`config.mk`:
```
export PLATFORM = ihp-sg13g2
export DESIGN_NAME = id_stage_hz
export DESIGN_NICKNAME = d
export VERILOG_FILES = /design/src/rtl/id_stage_pkg.sv /design/src/rtl/id_regfile.sv /design/src/rtl/id_stage_hz.sv
export SDC_FILE = /design/constraint.sdc
export NUM_CORES = 2
export LEC_CHECK = 0
export ABC_AREA = 1
export BUFFER_PORTS_ARGS = -buffer_cell sg13g2_buf_4
export CORE_MARGIN = 20
export CORE_UTILIZATION = 55
export CTS_CLUSTER_DIAMETER = 60
export CTS_CLUSTER_SIZE = 5
export DETAILED_ROUTE_END_ITERATION = 7
export HOLD_SLACK_MARGIN = 0.1
export PLACE_DENSITY = 0.78
export SLEW_MARGIN = 40
export SYNTH_ARGS = -nofsm -noshare
export SYNTH_HDL_FRONTEND = slang
export SYNTH_HIERARCHICAL = 1
export SYNTH_SLANG_ARGS = --single-unit
```
`constraint.sdc`:
```
create_clock -name clk -period 1.6 [get_ports clk]
set_clock_uncertainty 0.1 [all_clocks]
set_input_delay 0.08 -clock clk [delete_from_list [all_inputs] [get_ports clk]]
set_output_delay 0.08 -clock clk [all_outputs]
set_load 0.05 [all_outputs]
```
`src/rtl/id_stage_pkg.sv`:
```
// Shared decode constants for the ID stage.
// Opcodes, control-field layout and per-opcode control words.
package id_stage_pkg;

  localparam int OPC_W = 6;

  localparam logic [OPC_W-1:0] OP_RTYPE = 6'b000000;
  localparam logic [OPC_W-1:0] OP_LW    = 6'b100011;
  localparam logic [OPC_W-1:0] OP_SW    = 6'b101011;
  localparam logic [OPC_W-1:0] OP_BEQ   = 6'b000100;

  localparam int WB_W = 2;
  localparam int M_W  = 3;
  localparam int EX_W = 4;

  localparam int WB_REGWRITE = 1;
  localparam int WB_MEMTOREG = 0;

  localparam int M_BRANCH   = 2;
  localparam int M_MEMREAD  = 1;
  localparam int M_MEMWRITE = 0;

  localparam int EX_REGDST   = 3;
  localparam int EX_ALUOP_HI = 2;
  localparam int EX_ALUOP_LO = 1;
  localparam int EX_ALUSRC   = 0;

  typedef struct packed {
    logic [WB_W-1:0] wb;
    logic [M_W-1:0]  m;
    logic [EX_W-1:0] ex;
  } ctl_t;

  localparam ctl_t CTL_NONE  = ctl_t'(9'b00_000_0000);
  localparam ctl_t CTL_RTYPE = ctl_t'(9'b10_000_1100);
  localparam ctl_t CTL_LW    = ctl_t'(9'b11_010_0001);
  localparam ctl_t CTL_SW    = ctl_t'(9'b00_001_0001);
  localparam ctl_t CTL_BEQ   = ctl_t'(9'b00_100_0010);

endpackage

```
`src/rtl/id_regfile.sv`:
```
// Register file: two async read ports, one sync write port.
// Optional WB write-through: ID_STAGE_HZ_WB_BYPASS_EN.
module id_regfile
  import id_stage_pkg::*;
#(
  parameter int DATA_W   = 32,
  parameter int REG_AW   = 5,
  parameter int ZERO_REG = 1
) (
  input  logic              clk_i,
  input  logic              rst_ni,
  input  logic [REG_AW-1:0] raddr1_i,
  input  logic [REG_AW-1:0] raddr2_i,
  output logic [DATA_W-1:0] rdata1_o,
  output logic [DATA_W-1:0] rdata2_o,
  input  logic              we_i,
  input  logic [REG_AW-1:0] waddr_i,
  input  logic [DATA_W-1:0] wdata_i
);

  localparam int NREG = 2 ** REG_AW;

  logic [DATA_W-1:0] mem_q [NREG];

  logic we_eff;
  logic zero1;
  logic zero2;
  logic byp1;
  logic byp2;

  assign we_eff = we_i
    && !((ZERO_REG != 0) && (waddr_i == '0));

  assign zero1 = (ZERO_REG != 0)
    && (raddr1_i == '0);
  assign zero2 = (ZERO_REG != 0)
    && (raddr2_i == '0);

`ifdef ID_STAGE_HZ_WB_BYPASS_EN
  assign byp1 = we_i && (waddr_i == raddr1_i);
  assign byp2 = we_i && (waddr_i == raddr2_i);
`else
  assign byp1 = 1'b0;
  assign byp2 = 1'b0;
`endif

  // Storage: cleared on reset, written by WB at the edge.
  always_ff @(posedge clk_i or negedge rst_ni) begin
    if (!rst_ni) begin
      for (int i = 0; i < NREG; i++) begin
        mem_q[i] <= '0;
      end
    end else if (we_eff) begin
      mem_q[waddr_i] <= wdata_i;
    end
  end

  // Read port 1: hardwired zero wins over bypass.
  always_comb begin
    rdata1_o = mem_q[raddr1_i];
    if (byp1) rdata1_o = wdata_i;
    if (zero1) rdata1_o = '0;
  end

  // Read port 2: same priority as port 1.
  always_comb begin
    rdata2_o = mem_q[raddr2_i];
    if (byp2) rdata2_o = wdata_i;
    if (zero2) rdata2_o = '0;
  end

endmodule

```
`src/rtl/id_stage_hz.sv`:
```
// Decode stage with load-use stall, flush and ID/EX register.
// Optional feature macro: ID_STAGE_HZ_WB_BYPASS_EN.
module id_stage_hz
  import id_stage_pkg::*;
#(
  parameter int DATA_W   = 32,
  parameter int REG_AW   = 5,
  parameter int ZERO_REG = 1,
  parameter int CNT_W    = 16
) (
  input  logic              clk,
  input  logic              reset,
  input  logic [31:0]       ir,
  input  logic [DATA_W-1:0] npc,
  input  logic              reg_write,
  input  logic [REG_AW-1:0] write_reg,
  input  logic [DATA_W-1:0] write_data,
  input  logic              flush,
  output logic              stall,
  output logic [WB_W-1:0]   wb_ctlout,
  output logic [M_W-1:0]    m_ctlout,
  output logic [EX_W-1:0]   ex_ctlout,
  output logic [DATA_W-1:0] npcout,
  output logic [DATA_W-1:0] rdata1out,
  output logic [DATA_W-1:0] rdata2out,
  output logic [DATA_W-1:0] s_extendout,
  output logic [REG_AW-1:0] instrout_2016,
  output logic [REG_AW-1:0] instrout_1511,
  output logic              ex_valid,
  output logic [CNT_W-1:0]  stall_cnt
);

  logic [OPC_W-1:0]  opcode;
  logic [REG_AW-1:0] rs_a;
  logic [REG_AW-1:0] rt_a;
  logic [REG_AW-1:0] rd_a;
  logic [DATA_W-1:0] s_ext;
  logic [DATA_W-1:0] rd1;
  logic [DATA_W-1:0] rd2;

  ctl_t dec_ctl;
  logic dec_valid;
  logic load_use;
  logic bubble;

  ctl_t              ctl_q,   ctl_d;
  logic              valid_q, valid_d;
  logic [DATA_W-1:0] npc_q,   npc_d;
  logic [DATA_W-1:0] rd1_q,   rd1_d;
  logic [DATA_W-1:0] rd2_q,   rd2_d;
  logic [DATA_W-1:0] sx_q,    sx_d;
  logic [REG_AW-1:0] rt_q,    rt_d;
  logic [REG_AW-1:0] rdx_q,   rdx_d;
  logic [CNT_W-1:0]  cnt_q,   cnt_d;

  assign opcode = ir[31:26];
  assign rs_a   = REG_AW'(ir[25:21]);
  assign rt_a   = REG_AW'(ir[20:16]);
  assign rd_a   = REG_AW'(ir[15:11]);
  assign s_ext  = {{(DATA_W-16){ir[15]}}, ir[15:0]};

  id_regfile #(
    .DATA_W   (DATA_W),
    .REG_AW   (REG_AW),
    .ZERO_REG (ZERO_REG)
  ) u_rf (
    .clk_i    (clk),
    .rst_ni   (reset),
    .raddr1_i (rs_a),
    .raddr2_i (rt_a),
    .rdata1_o (rd1),
    .rdata2_o (rd2),
    .we_i     (reg_write),
    .waddr_i  (write_reg),
    .wdata_i  (write_data)
  );

  // Opcode decode; unknown opcodes give an invalid slot.
  always_comb begin
    dec_ctl   = CTL_NONE;
    dec_valid = 1'b0;
    unique case (1'b1)
      (opcode == OP_RTYPE): begin
        dec_ctl   = CTL_RTYPE;
        dec_valid = 1'b1;
      end
      (opcode == OP_LW): begin
        dec_ctl   = CTL_LW;
        dec_valid = 1'b1;
      end
      (opcode == OP_SW): begin
        dec_ctl   = CTL_SW;
        dec_valid = 1'b1;
      end
      (opcode == OP_BEQ): begin
        dec_ctl   = CTL_BEQ;
        dec_valid = 1'b1;
      end
      default: ;
    endcase
  end

  // A load in EX whose target feeds this instruction.
  // A load to the hardwired zero register never conflicts.
  assign load_use = ctl_q.m[M_MEMREAD]
    & valid_q
    & ((rt_q != '0) | (ZERO_REG == 0))
    & ((rt_q == rs_a) | (rt_q == rt_a));

  // A squashed instruction must not be held upstream.
  assign stall  = load_use & ~flush;
  assign bubble = flush | load_use;

  // ID/EX next state: bubble zeroes control and valid only.
  always_comb begin
    ctl_d   = bubble ? CTL_NONE : dec_ctl;
    valid_d = ~bubble & dec_valid;
    npc_d   = npc;
    rd1_d   = rd1;
    rd2_d   = rd2;
    sx_d    = s_ext;
    rt_d    = rt_a;
    rdx_d   = rd_a;
    cnt_d   = cnt_q;
    if (stall && (cnt_q != '1)) begin
      cnt_d = cnt_q + CNT_W'(1);
    end
  end

  // ID/EX pipeline register and stall counter.
  always_ff @(posedge clk or negedge reset) begin
    if (!reset) begin
      ctl_q   <= CTL_NONE;
      valid_q <= 1'b0;
      npc_q   <= '0;
      rd1_q   <= '0;
      rd2_q   <= '0;
      sx_q    <= '0;
      rt_q    <= '0;
      rdx_q   <= '0;
      cnt_q   <= '0;
    end else begin
      ctl_q   <= ctl_d;
      valid_q <= valid_d;
      npc_q   <= npc_d;
      rd1_q   <= rd1_d;
      rd2_q   <= rd2_d;
      sx_q    <= sx_d;
      rt_q    <= rt_d;
      rdx_q   <= rdx_d;
      cnt_q   <= cnt_d;
    end
  end

  assign wb_ctlout     = ctl_q.wb;
  assign m_ctlout      = ctl_q.m;
  assign ex_ctlout     = ctl_q.ex;
  assign ex_valid      = valid_q;
  assign npcout        = npc_q;
  assign rdata1out     = rd1_q;
  assign rdata2out     = rd2_q;
  assign s_extendout   = sx_q;
  assign instrout_2016 = rt_q;
  assign instrout_1511 = rdx_q;
  assign stall_cnt     = cnt_q;

endmodule

```
==> results summary <==
The flow ran to the end, but the final reports show violations. The final reports fail on fanout limit, setup timing. The top fanout value on the critical path came out at 6. The aggregate global routing overflow is 0. The final RePlAce weighted congestion is 0.5729. In this run the worst setup path begins at ir[19]. The number of antenna-violating nets in the routed design is 0. For this configuration, the core starts out at a cell density of 55.61%. The first-iteration detailed-routing DRC count is 7132.

The number of clock sinks is 1132. The total of max-cap violations came out at 0. The number of endpoints failing setup at the final stage is 39.

270 I/O pins were placed. The pin count of the biggest net entering global routing is 17. The worst flop-to-flop path startpoint is instrout_2016[2]. The netlist uses 34 different library cells. The analysis attributes to cell leakage a power of 5766 nW. TritonCTS built the clock tree. The count of final hold-check violations came out at 0. The clock slew seen by the registers of the worst setup and hold paths came out at 20 ps. The via count of the first global-routing pass came to 62090. The min-delay analysis places its worst path in the category reg -> reg. The area of the placeable core is 0.2145 mm^2. Once routing completed, OpenROAD measured the worst setup slack at -65.33 ps. Detailed routing inserted a total of 67630 vias. The number of instances in the synthesized netlist is 7963. A synthesized cell averages 14.98 um^2. The final net count is 9581. Synthesis inferred 1132 register bits. The worst setup path is captured at a flip-flop. Including well taps, the total number of placed cells is 8962. The first-pass iteration count of the detailed router came out at 5.

The count of standard-cell rows is 122. The die outline width is 505.7 um. The later-pin clock latency in the skew report is 430 ps. The final hold slack came out at 188.3 ps. The tree is rooted in a buf_16. The tapcell count is 0.

The final cell count without fillers came out at 9519. The final cell area excluding filler cells came out at 0.1423 mm^2. The number of max-fanout violations in the final report is 2. The reg2reg setup slack is -10 ps.

The H-tree was split into 6 levels. In this run the critical register-to-register path is captured at stall_cnt[2]. The area of the mapped netlist is 0.1193 mm^2. The number of buffers inserted during clock tree synthesis came out at 315. The data required time at the worst endpoint is 1810 ps. Setup repair after global routing could not meet its margin everywhere. After layout, the minimum clock period comes to 1665 ps.

The endpoint arrival time on the critical path came out at 1870 ps. The timing-limited maximum frequency is 600.5 MHz. The count of pins over their slew limit came out at 0.

The layout overhead on the synthesized area is 19.30%. The detailed-route wire length is 355.0 mm. When the netlist entered floorplanning its net count stood at 8068. The ratio of total power to cell area came out at 706.0 mW/mm^2. The total of warnings raised by yosys came out at 4.

The half-perimeter wire length after placement is 259.5 mm. The height of the die came out at 505.7 um. The post-route DRC violation count came out at 0.

The critical path is of the in -> reg type. The utilization of the core after routing came out at 66.34%. In this run the tightest slew margin relative to its limit is 82.40%. The largest buffer count on any clock path is 4. The fraction of layout cells with a size suffix above 1 is 13.78%. Dividing the final minimum period by the clock period gives 104.1%.

For this run, the total global-route usage over all layers was measured as 17.17%. Using the TritonRoute via totals, the vias-per-cell ratio works out to 7.105. The peak supply drop is 42.15 mV. The initial antenna violation count is 2. The count of buffers added on input and output ports is 269. The pin slew with the least headroom to its limit is 441.4 ps.

The standard cell area after detailed placement is 0.1234 mm^2. Sequential elements use 46.49% of the synthesized area. After detailed routing, the average wire length per cell comes to 37.29 um. The worst setup path is launched from an input pin. The most critical setup path has its endpoint at rdata2out[1]. The worst-case reg-to-reg path depth is 10.

The first global-routing pass estimated 508.1 mm of wire. The die covers 0.2557 mm^2.
==> timing repair <==
action                                  CTS  global route
hold endpoints to repair                925            23
gates resized for setup                  10            54
pin swaps                                 3            19
hold buffers                            181             5
setup buffers                             5            10
cloned                                    0             0
endpoints found under the setup margin   13           170
==> worst max-delay path, cell delays in order <==
cell and delay (ps):
dlygate4sd3_1 360, buf_4 140, dlygate4sd3_1 430, buf_4 170, buf_4 180, buf_1 180, nand3_1 180, nand2_1 60
nand2_1 50, nand2_1 30
==> cell usage in the layout (no fill, tap or decap), types with 34 or more instances in the layout <==
master	synthesis	layout
o21ai_1	1324	1324
dlygate4sd3_1	0	180
buf_1	132	909
buf_2	41	295
nand2_1	2206	2194
buf_16	38	339
nand3_1	644	644
inv_1	441	448
nor2b_1	127	127
buf_8	367	135
buf_4	148	404
nor3_1	43	42
nor2_2	34	34
a22oi_1	125	125
dfrbpq_1	1132	1126
nor2_1	340	340
a21oi_1	484	483
nand2b_1	196	196
==> stage by stage <==
step	setup WS, ps	setup TNS (ps)	power, mW
floorplan	-291.9	-3942	53.28
global placement	-256.7	-1372	56.52
detailed placement	-214.8	-2580	56.99
CTS	-211.9	-3451	99.66
global route	-238.9	-1918	102.6
finish	-65.33	-709.4	100.5
==> where the power goes <==
part | internal, mW | total (mW) | switching (mW)
logic | 4.18 | 10.6 | 6.40
clock network | 30.8 | 42.7 | 11.9
registers | 44.6 | 47.2 | 2.58
total | 79.6 | 100 | 20.9
==> cell usage after synthesis <==
cell type	count	area, um^2
nand2_1	2206	16010
o21ai_1	1324	12010
dfrbpq_1	1132	55460
nand3_1	644	5842
a21oi_1	484	4391
inv_1	441	2400
buf_8	367	8657
nor2_1	340	2468
nand2b_1	196	1778
buf_4	148	2148
buf_1	132	958.0
nor2b_1	127	1152
a22oi_1	125	1356
nor3_1	43	390.1
buf_2	41	372.0
buf_16	38	1724
nor2_2	34	370.1
nor3_2	20	326.6
nand4_1	17	185.1
a21o_1	16	203.2
nand2_2	16	174.2
nor2b_2	15	190.5
nand3b_1	10	127.0
xor2_1	10	145.2
inv_2	9	65.32
inv_4	5	54.43
xnor2_1	5	72.58
a21oi_2	4	58.06
a221oi_1	3	43.55
inv_8	3	54.43
nor4_1	3	32.66
and2_1	2	18.14
nand2b_2	2	29.03
or2_1	1	9.072
==> metal layers <==
metal   global-route usage, %  wire, um  up-vias
Metal2                  39.58    149200    31510
Metal3                  27.01    153200     5696
Metal5                 0.1600      2956        -
Metal4                  3.403     49510      339
Metal1                      -         -    30080
==> flip-flops by register name, indices dropped and copies added (netlist names) <==
name,flops
ex_ctlout,3
stall_cnt,16
npcout,32
m_ctlout,1
rdata1out,32
s_extendout,11
ex_valid,1
instrout_2016,5
instrout_1511,5
wb_ctlout,2
rdata2out,32
u_rf/mem_q,992
==> worst min path at each step <==
stage | from | end | cells past startpoint
2_1_floorplan | ir[11] | instrout_1511[0] | 0
3_3_place_gp | npc[23] | npcout[23] | 1
3_5_place_dp | ir[3] | s_extendout[3] | 1
4_1_cts | write_reg[3] | u_rf/mem_q[822] | 5
5_1_grt | ir[21] | ex_ctlout[0] | 8
6_report | u_rf/mem_q[35] | u_rf/mem_q[35] | 2
==> layout make-up <==
| type | count | area (um^2) |
|---|---|---|
| clock inverters | 16 | 105.2 |
| fillers | 9915 | 72190 |
| clock buffers | 343 | 15400 |
| repair buffers | 1922 | 21290 |
| flip-flops and latches | 1132 | 55470 |
| multi-input cells | 5647 | 47470 |
| inverters | 458 | 2576 |
| diodes | 1 | 5.443 |
==> cells by family (layout without fill, tap and decap cells) <==
group	after synthesis	after routing	synth area share, %
AND/OR/NAND/NOR	3676	3676	24.40
AO/OA/AOI/OAI	1956	1956	15.14
buffers and inverters	1184	2739	13.78
flip-flops	1132	1132	46.49
XOR/XNOR	15	15	0.1825
other	0	1	0
No activity file was read; power rests on OpenSTA's default activity.
